File: config.mk
export PLATFORM = asap7
export DESIGN_NAME = csr_trap_ctrl
export DESIGN_NICKNAME = d
export VERILOG_FILES = /design/src/rtl/csr_trap_ctrl.sv
export SDC_FILE = /design/constraint.sdc
export NUM_CORES = 1
export LEC_CHECK = 0
export BUFFER_PORTS_ARGS = -buffer_cell BUFx2_ASAP7_75t_R
export CORE_MARGIN = 0.5
export CORE_UTILIZATION = 25
export CORNER = BC
export DETAILED_ROUTE_END_ITERATION = 16
export PLACE_DENSITY = 0.57
export SLEW_MARGIN = 20
export SYNTH_ARGS = -nofsm -noshare
export SYNTH_HDL_FRONTEND = slang
export SYNTH_SLANG_ARGS = --single-unit
export TNS_END_PERCENT = 1
File: constraint.sdc
# times in ps, capacitances in fF
create_clock -name clk -period 320 [get_ports clk]
set_input_delay 64 -clock clk [delete_from_list [all_inputs] [get_ports clk]]
set_output_delay 64 -clock clk [all_outputs]
set_load 0.5 [all_outputs]
File: src/rtl/csr_trap_ctrl.sv
// Machine-mode CSR owner and trap sequencer: interrupt entry, MRET and WFI.
// Optional mcycle/minstret counters are built only when CSR_COUNTER_EN is defined.
module csr_trap_ctrl #(
  parameter logic [31:0] MTVEC_BASE = 32'h0001_0000
) (
  input  logic        clk,
  input  logic        rst,
  input  logic        interrupt_i,
  input  logic        mret_i,
  input  logic        wfi_i,
  input  logic        pipe_empty_i,
  input  logic [31:0] pc_i,
  input  logic        instret_i,
  input  logic        csr_we_i,
  input  logic [11:0] csr_waddr_i,
  input  logic [31:0] csr_wdata_i,
  input  logic [11:0] csr_raddr_i,
  output logic [31:0] csr_rdata_o,
  output logic        stall_o,
  output logic        flush_o,
  output logic        redirect_valid_o,
  output logic [31:0] redirect_pc_o
);

  localparam logic [11:0] A_MSTATUS   = 12'h300;
  localparam logic [11:0] A_MIE       = 12'h304;
  localparam logic [11:0] A_MTVEC     = 12'h305;
  localparam logic [11:0] A_MEPC      = 12'h341;
  localparam logic [11:0] A_MIP       = 12'h344;
  localparam logic [11:0] A_MCYCLE    = 12'hB00;
  localparam logic [11:0] A_MINSTRET  = 12'hB02;
  localparam logic [11:0] A_MCYCLEH   = 12'hB80;
  localparam logic [11:0] A_MINSTRETH = 12'hB82;

  typedef enum logic [2:0] {
    S_IDLE, S_WFI, S_DRAIN, S_SAVE, S_JUMP, S_MRET
  } state_e;

  state_e      state_q, state_d;
  logic        mie_q, mie_d, mpie_q, mpie_d, meie_q, meie_d;
  logic [29:0] mepc_q, mepc_d;
  logic        stall_q, stall_d, flush_q, flush_d, rv_q, rv_d;
  logic [31:0] rpc_q, rpc_d;
  logic        take_irq;

  assign take_irq = mie_q & meie_q & interrupt_i;

  // Software writes land first so SAVE/MRET hardware updates override them.
  always_comb begin
    state_d = state_q;
    mie_d   = mie_q;
    mpie_d  = mpie_q;
    meie_d  = meie_q;
    mepc_d  = mepc_q;
    if (csr_we_i) begin
      case (csr_waddr_i)
        A_MSTATUS: begin
          mie_d  = csr_wdata_i[3];
          mpie_d = csr_wdata_i[7];
        end
        A_MIE:   meie_d = csr_wdata_i[11];
        A_MEPC:  mepc_d = csr_wdata_i[31:2];
        default: ;
      endcase
    end
    case (state_q)
      S_IDLE: begin
        if (take_irq)    state_d = S_DRAIN;
        else if (mret_i) state_d = S_MRET;
        else if (wfi_i)  state_d = S_WFI;
      end
      S_WFI: begin
        if (interrupt_i && meie_q) state_d = mie_q ? S_DRAIN : S_IDLE;
      end
      S_DRAIN: begin
        if (pipe_empty_i) state_d = S_SAVE;
      end
      S_SAVE: begin
        mepc_d  = pc_i[31:2];
        mpie_d  = mie_q;
        mie_d   = 1'b0;
        state_d = S_JUMP;
      end
      S_JUMP: state_d = S_IDLE;
      S_MRET: begin
        mie_d   = mpie_q;
        mpie_d  = 1'b1;
        state_d = S_IDLE;
      end
      default: state_d = S_IDLE;
    endcase
    stall_d = (state_d != S_IDLE);
    flush_d = (state_d == S_JUMP) || (state_d == S_MRET);
    rv_d    = flush_d;
    rpc_d   = '0;
    if (state_d == S_JUMP)      rpc_d = MTVEC_BASE;
    else if (state_d == S_MRET) rpc_d = {mepc_d, 2'b00};
  end

  always_ff @(posedge clk) begin
    if (rst) begin
      state_q <= S_IDLE;
      mie_q   <= 1'b0;
      mpie_q  <= 1'b0;
      meie_q  <= 1'b0;
      mepc_q  <= '0;
      stall_q <= 1'b0;
      flush_q <= 1'b0;
      rv_q    <= 1'b0;
      rpc_q   <= '0;
    end else begin
      state_q <= state_d;
      mie_q   <= mie_d;
      mpie_q  <= mpie_d;
      meie_q  <= meie_d;
      mepc_q  <= mepc_d;
      stall_q <= stall_d;
      flush_q <= flush_d;
      rv_q    <= rv_d;
      rpc_q   <= rpc_d;
    end
  end

  assign stall_o          = stall_q;
  assign flush_o          = flush_q;
  assign redirect_valid_o = rv_q;
  assign redirect_pc_o    = rpc_q;

`ifdef CSR_COUNTER_EN
  logic [63:0] mcycle_q, mcycle_d, minstret_q, minstret_d;

  // A software write to one half replaces that half's incremented value.
  always_comb begin
    mcycle_d   = mcycle_q + 64'd1;
    minstret_d = minstret_q + 64'(instret_i);
    if (csr_we_i) begin
      case (csr_waddr_i)
        A_MCYCLE:    mcycle_d[31:0]    = csr_wdata_i;
        A_MCYCLEH:   mcycle_d[63:32]   = csr_wdata_i;
        A_MINSTRET:  minstret_d[31:0]  = csr_wdata_i;
        A_MINSTRETH: minstret_d[63:32] = csr_wdata_i;
        default: ;
      endcase
    end
  end

  always_ff @(posedge clk) begin
    if (rst) begin
      mcycle_q   <= '0;
      minstret_q <= '0;
    end else begin
      mcycle_q   <= mcycle_d;
      minstret_q <= minstret_d;
    end
  end
`else
  logic counters_unused;
  assign counters_unused = instret_i;
`endif

  logic bits_unused;
  assign bits_unused = ^{csr_wdata_i[1:0], pc_i[1:0]};

  always_comb begin
    csr_rdata_o = '0;
    case (csr_raddr_i)
      A_MSTATUS:   csr_rdata_o = {19'd0, 2'b11, 3'd0, mpie_q, 3'd0, mie_q, 3'd0};
      A_MIE:       csr_rdata_o = {20'd0, meie_q, 11'd0};
      A_MTVEC:     csr_rdata_o = MTVEC_BASE;
      A_MEPC:      csr_rdata_o = {mepc_q, 2'b00};
      A_MIP:       csr_rdata_o = {20'd0, interrupt_i, 11'd0};
`ifdef CSR_COUNTER_EN
      A_MCYCLE:    csr_rdata_o = mcycle_q[31:0];
      A_MCYCLEH:   csr_rdata_o = mcycle_q[63:32];
      A_MINSTRET:  csr_rdata_o = minstret_q[31:0];
      A_MINSTRETH: csr_rdata_o = minstret_q[63:32];
`endif
      default:     csr_rdata_o = '0;
    endcase
  end

endmodule

==> results.md, run 1 <==
* Hold Path Sink: mepc_q[14]$_SDFF_PP0_
* Pre-CTS setup slack at 18.7 ps
* Clock sink total at 67
* Critical Path Start Type: primary input
* RSZ-0062 raised after global routing: false
* Placed Area at 62.9 um^2
* Final wirelength at 1.37 mm
* Drt pass-1 iters at 2
* Final core occ at 32.7%
* Post-CTS resize count at 0
* Clock transition at path regs at 16 ps
* Final cell count without fillers at 676
* Total Negative Setup Slacks at 0 ps
* Detailed router's first-iteration violation count at 67
* Peak VDD IR at 2.26 mV
* Required @ worst endpoint at 256 ps
* Total GRT Usage at 7.14%
* Sequential share of the synthesized area at 38.5%
* Std cell rows at 52
* Via density at 6.37
* Hold buffer count at cts at 0
* Final nets at 663
* Initial core utilization at 25.5%
* PD cells at 10700 nW/um^2
* Ports at 163
* Fmax at 3350 MHz
* Synth unique cells at 31
* Die area at 233 um^2
* First-pass GRT wire length at 2.02 mm
* Total congestion overflow at 0
* HP Class: primary input to flip-flop
* Placed insts at 660
* Yosys warns at 1
* Hold_sp: pc_i[16]
* Max-slew violations at 0
* Mapped Area at 50.8 um^2
* Hold depth at 3
* Antenna Cells at 0
* Slew @ Worst Pin at 118 ps
* Clock Latency Late Sink at 47 ps
* Post-DRT Antenna Nets at 0
* Vias at 4307
* Leak at 42.1 nW
* R2R cell count at 5
* Share of layout cells above drive strength 1 at 49.8%
* Crit path kind: primary input to output pin
* # H-tree levels at 3
* Critical path arrival at 234 ps
* #FFs+latches synth at 67
* Die Height at 15.3 um
* Number of global-route vias before repair at 4195
* Synth Flop Type: DFFHQNx1
* Minimum clock period at 298 ps
* Final period util at 93.3%
* Fillers at 973
* PortBufs at 153
* Clock skew at 2.75 ps
* DP HPWL at 1.04 mm
* Worst flop-to-flop path startpoint: state_q[1]$_SDFF_PP0_
* DRC viols at 0
* CTS Root Cell: BUFx4
* RePlAce Congestion at 0.540
* Reg-to-Reg End: mepc_q[18]$_SDFF_PP0_
* Synth Instances at 427
* Area growth syn-to-layout at 28.5%
* Final instance area at 65.2 um^2
* Final Hold Viols at 0
* Max-slew headroom at 63.0%
* Setup WS post-layout at 21.5 ps
* Status: complete, no violations
* Cts bufs inserted at 9
* CTS tree: built
* CTS Buffer Depth at 2
* Number of max-cap violations at 0
* Reg2Reg Setup Slack at 97 ps
* Final setup fails at 0
* Post-synth ARST share at 0%
* CP endpoint kind: output pin
* Synth Area per Inst at 0.119 um^2
* WL/cell at 2.02 um
* Postcts setup bufs at 0
* Die extent in x at 15.3 um
* CP max FO at 8
* Largest net degree at the start of global routing at 41
* Core area at 199 um^2
worst max path at each step:
stage	from	to	slack, ps
finish	csr_raddr_i[1]	csr_rdata_o[28]	22
global route	csr_raddr_i[1]	csr_rdata_o[28]	13
CTS	csr_raddr_i[1]	csr_rdata_o[12]	19
detailed placement	csr_raddr_i[1]	csr_rdata_o[12]	19
global placement	csr_raddr_i[1]	csr_rdata_o[12]	19
floorplan	csr_raddr_i[1]	csr_rdata_o[12]	48
report_power, final:
part	internal, mW	switching [mW]	leakage, nW
sequential	0.319	0.00353	11.0
clock	0.184	0.118	2.01
combinational	0.0401	0.0335	29.1
total	0.543	0.155	42.1
worst max-delay path: stages:
cell	delay [ps]
BUFx2	11
OR4x1	27
OR5x1	36
OR4x2	42
BUFx3	25
NOR2x1	10
BUFx2	14
Yosys cell counts (all sizes together), types with 4 or more instances:
master	n	share of area, %
AND3	4	0.69
AND4	32	6.4
AO21	32	5.5
BUF	39	6.7
DFFHQN	67	38
INV	77	6.6
NAND2	9	1.6
NOR2	35	6.0
OA21	91	18
OR3	7	1.2
OR4	7	1.5
cells in the final DEF (no fill, tap or decap), types with 5 or more instances in the layout:
cell / netlist / final
BUFx2: 29 / 154
OA21x2: 91 / 91
INVx1: 77 / 77
DFFHQNx1: 67 / 67
NOR2x1: 35 / 35
AND4x1: 32 / 32
AO21x1: 32 / 32
NAND2x1: 9 / 9
BUFx4: 0 / 9
BUFx3: 7 / 9
OR3x1: 7 / 7
OR4x1: 5 / 5
layout make-up:
cell class / count / area (um^2) / area share, %
Clock buffer: 15 / 2.25 / 3.44
Clock inverter: 1 / 0.0729 / 0.112
Inverter: 77 / 3.37 / 5.16
Multi-Input combinational cell: 243 / 24.4 / 37.5
Sequential cell: 67 / 19.5 / 29.9
Tap cell: 104 / 3.03 / 4.65
Tie cell: 4 / 0.175 / 0.268
Timing Repair Buffer: 165 / 12.4 / 19.0
flip-flops by register name, summed over array words and instances, names as in the netlist:
signal / count
state_q: 3
mpie_q: 1
meie_q: 1
mie_q: 1
mepc_q: 30
redirect_pc_o: 30
stall_o: 1
through the flow:
| stage | hold slack (ps) | power [mW] |
|---|---|---|
| 2_1_floorplan | 52.9 | 0.376 |
| 3_3_place_gp | 55.4 | 0.407 |
| 3_5_place_dp | 55.8 | 0.407 |
| 4_1_cts | 29.3 | 0.702 |
| 5_1_grt | 28.5 | 0.714 |
| 6_report | 31.6 | 0.698 |
logic make-up after synthesis:
family	synth area share (%)
AOI/OAI and AO/OA	29.0
buffers and inverters	13.3
and+or+nand+nor	18.8
DFF	38.5
xor gates and xnor gates	0.316
other	0.0861
layer usage:
metal | wire length [um] | vias up | global-route usage [%]
M1 | - | 1695 | -
M5 | 90 | 0 | 3.32
M3 | 608 | 313 | 13.4
M7 | 0 | - | 0
M2 | 521 | 2185 | 15.4
M4 | 147 | 114 | 3.01
M6 | 0 | 0 | 0
Note: power is estimated with default switching activity, not from simulation.
==> inputs of run 2 (changes only) <==
--- a/config.mk
+++ b/config.mk
@@ -7,10 +7,10 @@
 export LEC_CHECK = 0
 export BUFFER_PORTS_ARGS = -buffer_cell BUFx2_ASAP7_75t_R
 export CORE_MARGIN = 0.5
-export CORE_UTILIZATION = 25
+export CORE_UTILIZATION = 40
 export CORNER = BC
 export DETAILED_ROUTE_END_ITERATION = 16
-export PLACE_DENSITY = 0.57
+export PLACE_DENSITY = 0.77
 export SLEW_MARGIN = 20
 export SYNTH_ARGS = -nofsm -noshare
 export SYNTH_HDL_FRONTEND = slang
==> run 2 against run 1 <==
- combinational power decreased by 1%
- worst setup slack lost 7.8 ps
- register-to-register slack improved by 10 ps
- sequential share of layout area rose by 0.38 points
- non-clock buffer count is 3 lower
- global-route usage is 2.5 points higher
- sequential power is essentially flat
- clock skew up 0.068 ps
- critical path depth stayed put
- critical path type unchanged
- largest cell class unchanged
==> results.md, run 2 (synthesized netlist as in run 1, its figures left out) <==
* Status: complete, no violations
* DRC viols at 0 (unchanged)
* Total congestion overflow at 0 (unchanged)
* Detailed router's first-iteration violation count at 96 (+43%)
* Max-slew violations at 0 (unchanged)
* Critical Path Start Type: primary input
* Vias at 4248 (-1.4%)
* Slew @ Worst Pin at 120 ps (+1.44 ps)
* Slowest cell on crit path: OR5x1
* Max-slew headroom at 62.6% (-0.45 points)
* WP buf/inv at 3 (unchanged)
* First-pass GRT wire length at 1.84 mm (-9.3%)
* WL/cell at 1.83 um (-9.4%)
* Final core occ at 52.1% (+19 points)
* Fmax at 3260 MHz (-2.6%)
* CTS Root Cell: BUFx4
* Final wirelength at 1.19 mm (-13%)
* Post-CTS resize count at 0 (unchanged)
* Drt pass-1 iters at 3 (+1)
* CP dominant cell by count: BUFx2
* Die Height at 12.3 um (-20%)
* Area growth syn-to-layout at 26.9%
* PD cells at 11100 nW/um^2 (+4.1%)
* Clock sink total at 67 (unchanged)
* Clock Latency Late Sink at 46 ps (about the same)
* # H-tree levels at 3 (unchanged)
* Antenna Cells at 0 (unchanged)
* Clock transition at path regs at 17 ps (about the same)
* Ports at 163 (unchanged)
* Die extent in x at 12.3 um (-20%)
* Final period util at 95.7% (+2.4 points)
* Commonest non-fill, non-tap cell in the layout: BUFx2
* RSZ-0062 raised after global routing: false
* Hold buffer count at cts at 0 (unchanged)
* Leak at 41.7 nW (-1.0%)
* Minimum clock period at 306 ps (+7.83 ps)
* CP max FO at 28 (+20)
* Final nets at 660 (-0.45%)
* Peak VDD IR at 6.08 mV (+170%)
* Crit path kind: primary input to output pin
* Die area at 150 um^2 (-35%)
* Total Negative Setup Slacks at 0 ps (unchanged)
* Postcts setup bufs at 0 (unchanged)
* DP HPWL at 860 um (-17%)
* Final setup fails at 0 (unchanged)
* Via density at 6.53 (+2.4%)
* CP delay by family, top: simple AND/OR/NAND/NOR gates
* Crit-path max cell delay at 42 ps (about the same)
* Clock skew at 2.82 ps (+0.0677 ps)
* Number of global-route vias before repair at 4119 (-1.8%)
* HP Class: primary input to flip-flop
* Commonest non-fill, non-tap cells in the layout: BUFx2 (153), OA21x2 (91), INVx1 (77)
* Core area at 124 um^2 (-38%)
* Initial core utilization at 41.0% (+16 points)
* Cell Chain, Critical Path: BUFx2 > OR4x1 > OR5x1 > OR4x2 > BUFx6f > NOR2x1 > BUFx2
* Final Hold Viols at 0 (unchanged)
* Std cell rows at 41 (-21%)
* Required @ worst endpoint at 256 ps (about the same)
* Share of layout cells above drive strength 1 at 49.6% (-0.26 points)
* Critical path arrival at 242 ps (+8 ps)
* CP endpoint kind: output pin
* PortBufs at 153 (unchanged)
* CTS Buffer Depth at 2 (unchanged)
* Cts bufs inserted at 9 (unchanged)
* Number of max-cap violations at 0 (unchanged)
* RePlAce Congestion at 0.555 (+2.8%)
* CTS tree: built
* Post-DRT Antenna Nets at 0 (unchanged)
* Total GRT Usage at 9.65% (+2.5 points)
* Largest net degree at the start of global routing at 47 (+15%)
run 2: changes by cell type in the layout (fill, tap and decap cells not counted):
cell    before  now
BUFx12       3    4
BUFx2      154  153
BUFx3        9    8
BUFx4f       1    2
BUFx6f       3    1
INVx3        1    0
run 2: where the power goes:
group	internal, mW	switching (mW)	total [mW]
Sequential	0.319	0.00344	0.322
Clock	0.207	0.115	0.322
Combinational	0.0400	0.0329	0.0729
Total	0.566	0.151	0.717
run 2: per-layer routing:
metal	GRT usage, %	routed length [um]	up-vias
M3	18.4	539	332
M4	3.89	146	102
M6	0	0	0
M1	-	-	1689
M5	3.47	61	0
M7	0	0	-
M2	21.8	446	2125
run 2: worst paths after layout:
path / to / startpoint / slack (ps) / cells past startpoint
min reg2reg: redirect_pc_o[7]$_SDFF_PP0_ / mepc_q[5]$_SDFF_PP0_ / 57 / 2
max reg2reg: mepc_q[15]$_SDFF_PP0_ / state_q[1]$_SDFF_PP0_ / 107 / 4
max: csr_rdata_o[30] / csr_raddr_i[1] / 14 / 7
min: mepc_q[14]$_SDFF_PP0_ / pc_i[16] / 31 / 3
run 2: tightest hold or removal path: stages:
cell and delay, ps:
BUFx2 11, NOR2x1 7, AOI211x1 7
run 2: final cells by class:
cell class	instances	area, um^2
Sequential cell	67	19.5
Clock buffer	16	2.52
Inverter	77	3.37
Fill cell	637	59.3
Tap cell	82	2.39
Tie cell	4	0.175
Multi-Input combinational cell	243	24.4
Timing Repair Buffer	162	12.0
run 2: through the flow:
stage | setup slack, ps | hold slack [ps] | power (mW) | area (um^2) | std cells
floorplan | 48.2 | 52.9 | 0.376 | 50.9 | 430
global route | 8.86 | 29.3 | 0.733 | 64.4 | 651
finish | 13.7 | 30.5 | 0.717 | 64.4 | 651
global placement | 16.6 | 55.3 | 0.406 | 61.9 | 635
CTS | 14.4 | 30.4 | 0.720 | 64.4 | 651
detailed placement | 15.2 | 55.1 | 0.406 | 61.9 | 635
==> inputs of run 3 (changes only) <==
==> constraint.sdc (replaced) <==
# times in ps, capacitances in fF
create_clock -name clk -period 385 [get_ports clk]
set_input_delay 77 -clock clk [delete_from_list [all_inputs] [get_ports clk]]
set_output_delay 77 -clock clk [all_outputs]
set_load 0.5 [all_outputs]
==> run 3 against run 2 <==
- final cell count down 0.92%
- via count rose by 0.28%
- count of clock-buffer cells in the layout fell by 1
- total power down 25%
- first-iteration DRC count up 3.1%
- sequential power shrank 17%
- global-route usage rose by 0.30 points
- routed wire length is 2.5% higher
- combinational power shrank 18%
==> results.md, run 3 (synthesized netlist as in run 1, its figures left out) <==
* Die Height at 12.3 um (unchanged)
* CTS tree: built
* Total GRT Usage at 9.95% (+0.30 points)
* Final wirelength at 1.22 mm (+2.5%)
* Area growth syn-to-layout at 24.7%
* # H-tree levels at 3 (unchanged)
* Critical Path Start Type: primary input
* Total Negative Setup Slacks at 0 ps (unchanged)
* Antenna Cells at 0 (unchanged)
* Pre-CTS setup slack at 54.6 ps (+39.4 ps)
* HP Class: primary input to flip-flop
* CTS Buffer Depth at 2 (unchanged)
* Commonest non-fill, non-tap cells in the layout: BUFx2 (155), OA21x2 (91), INVx1 (77)
* Ports at 163 (unchanged)
* Clock skew at 3.17 ps (+0.350 ps)
* M2 WL at 447 um (+0.22%)
* First-pass GRT wire length at 1.90 mm (+3.3%)
* Initial core utilization at 41.0% (unchanged)
* DR WL M4 at 145 um (-0.68%)
* Logic pwr share at 11.1% (+0.9 points)
* Setup WS post-layout at 52.3 ps (+38.5 ps)
* Max-slew violations at 0 (unchanged)
* Final setup fails at 0 (unchanged)
* Commonest non-fill, non-tap cell in the layout: BUFx2
* Via density at 6.60 (+1.2%)
* Clock Power Share at 39.2% (-5.7 points)
* Clock sink total at 67 (unchanged)
* Switching Share at 22.5% (+1.4 points)
* Placed insts at 630 (-0.79%)
* Storage cell area at 19.5 um^2 (unchanged)
* M3 routed WL at 564 um (+4.6%)
* DP HPWL at 874 um (+1.6%)
* Vias at 4260 (+0.28%)
* Final Hold Viols at 0 (unchanged)
* CP max FO at 28 (unchanged)
* Number of max-cap violations at 0 (unchanged)
* Die area at 150 um^2 (unchanged)
* Post-CTS resize count at 0 (unchanged)
* Final period util at 86.4%
* Clock transition at path regs at 16 ps (about the same)
* PD cells at 8520 nW/um^2 (-23%)
* Peak VDD IR at 4.58 mV (-25%)
* CP endpoint kind: output pin
* DRC viols at 0 (unchanged)
* Status: complete, no violations
* Final cell count without fillers at 645 (-0.92%)
* Number of global-route vias before repair at 4128 (+0.22%)
* Detailed router's first-iteration violation count at 99 (+3.1%)
* Sequential share of power at 49.7% (+4.8 points)
* Fillers at 653 (+2.5%)
* Cts bufs inserted at 9 (unchanged)
* Die extent in x at 12.3 um (unchanged)
* Postcts setup bufs at 0 (unchanged)
* Required @ worst endpoint at 308 ps (+52 ps)
* RSZ-0062 raised after global routing: false
* PortBufs at 153 (unchanged)
* Final nets at 655 (-0.76%)
* Crit path kind: primary input to output pin
* Std cell rows at 41 (unchanged)
* Clock Latency Late Sink at 46 ps (about the same)
* Critical path arrival at 256 ps (+13 ps)
* Share of layout cells above drive strength 1 at 49.0% (-0.54 points)
* CTS Root Cell: BUFx4
* Leak at 40.4 nW (-3.0%)
* Slew @ Worst Pin at 185 ps (+64.9 ps)
* Minimum clock period at 333 ps
* Total congestion overflow at 0 (unchanged)
* Largest net degree at the start of global routing at 60 (+28%)
* RePlAce Congestion at 0.554 (-0.29%)
* Hold buffer count at cts at 0 (unchanged)
* Multi-input logic area at 24.4 um^2 (unchanged)
* WL/cell at 1.90 um (+3.5%)
* Int Pwr at 0.418 mW (-26%)
* Core area at 124 um^2 (unchanged)
* Fmax at 3010 MHz
* Post-DRT Antenna Nets at 0 (unchanged)
* Max-slew headroom at 42.3% (-20 points)
* Drt pass-1 iters at 4 (+1)
* Switching pwr at 0.121 mW (-20%)
## run 3: changes by cell type in the layout (fill, tap and decap cells not counted), sizes merged
cell,before,now
BUF,178,172
## run 3: path summary, 6_finish.rpt
check,startpoint,endpoint,slack (ps),depth (start not counted)
max,csr_raddr_i[1],csr_rdata_o[7],52,7
min,pc_i[16],mepc_q[14]$_SDFF_PP0_,44,3
max reg2reg,state_q[1]$_SDFF_PP0_,redirect_pc_o[3]$_SDFF_PP0_,139,4
min reg2reg,mepc_q[5]$_SDFF_PP0_,redirect_pc_o[7]$_SDFF_PP0_,56,2
## run 3: worst max-delay path, cell delays in order
cell and delay, ps:
BUFx2 11, OR4x1 26, OR5x1 42, OR4x2 35
BUFx6f 22, OAI22x1 18, BUFx2 17
## run 3: stage by stage
| step | utilization [%] | cell area (um^2) | hold WS, ps | power, mW |
|---|---|---|---|---|
| finish | 51.2 | 63.4 | 44.3 | 0.540 |
| global route | 51.2 | 63.4 | 42.6 | 0.553 |
| CTS | 51.2 | 63.4 | 43.6 | 0.542 |
| detailed placement | 49.7 | 61.5 | 55.2 | 0.337 |
| global placement | 49.7 | 61.5 | 55.3 | 0.336 |
| floorplan | - | 50.9 | 52.9 | 0.312 |
## run 3: power groups by stage
stage / Sequential (mW) / Combinational, mW / Clock [mW]
final: 0.268 / 0.0597 / 0.212
after global routing: 0.268 / 0.0622 / 0.222
after CTS: 0.268 / 0.0596 / 0.214
after detailed placement: 0.278 / 0.0594 / 0
after global placement: 0.277 / 0.0590 / 0
after floorplan: 0.276 / 0.0360 / 0
## run 3: cell type report
cell class                 instances  area share (%)
multi-input combinational        243            38.6
sequential                        67            30.8
timing repair buffer             157            18.3
inverter                          77            5.32
tap                               82            3.77
clock buffer                      15            2.97
tie                                4           0.276
## run 3: metal layers
metal,share of wire [%],track usage (%),vias up
M2,37,22.3,2155
M7,0,0,-
M5,5.4,3.97,0
M1,-,-,1678
M6,0,0,0
M3,46,19.2,329
M4,12,3.54,98
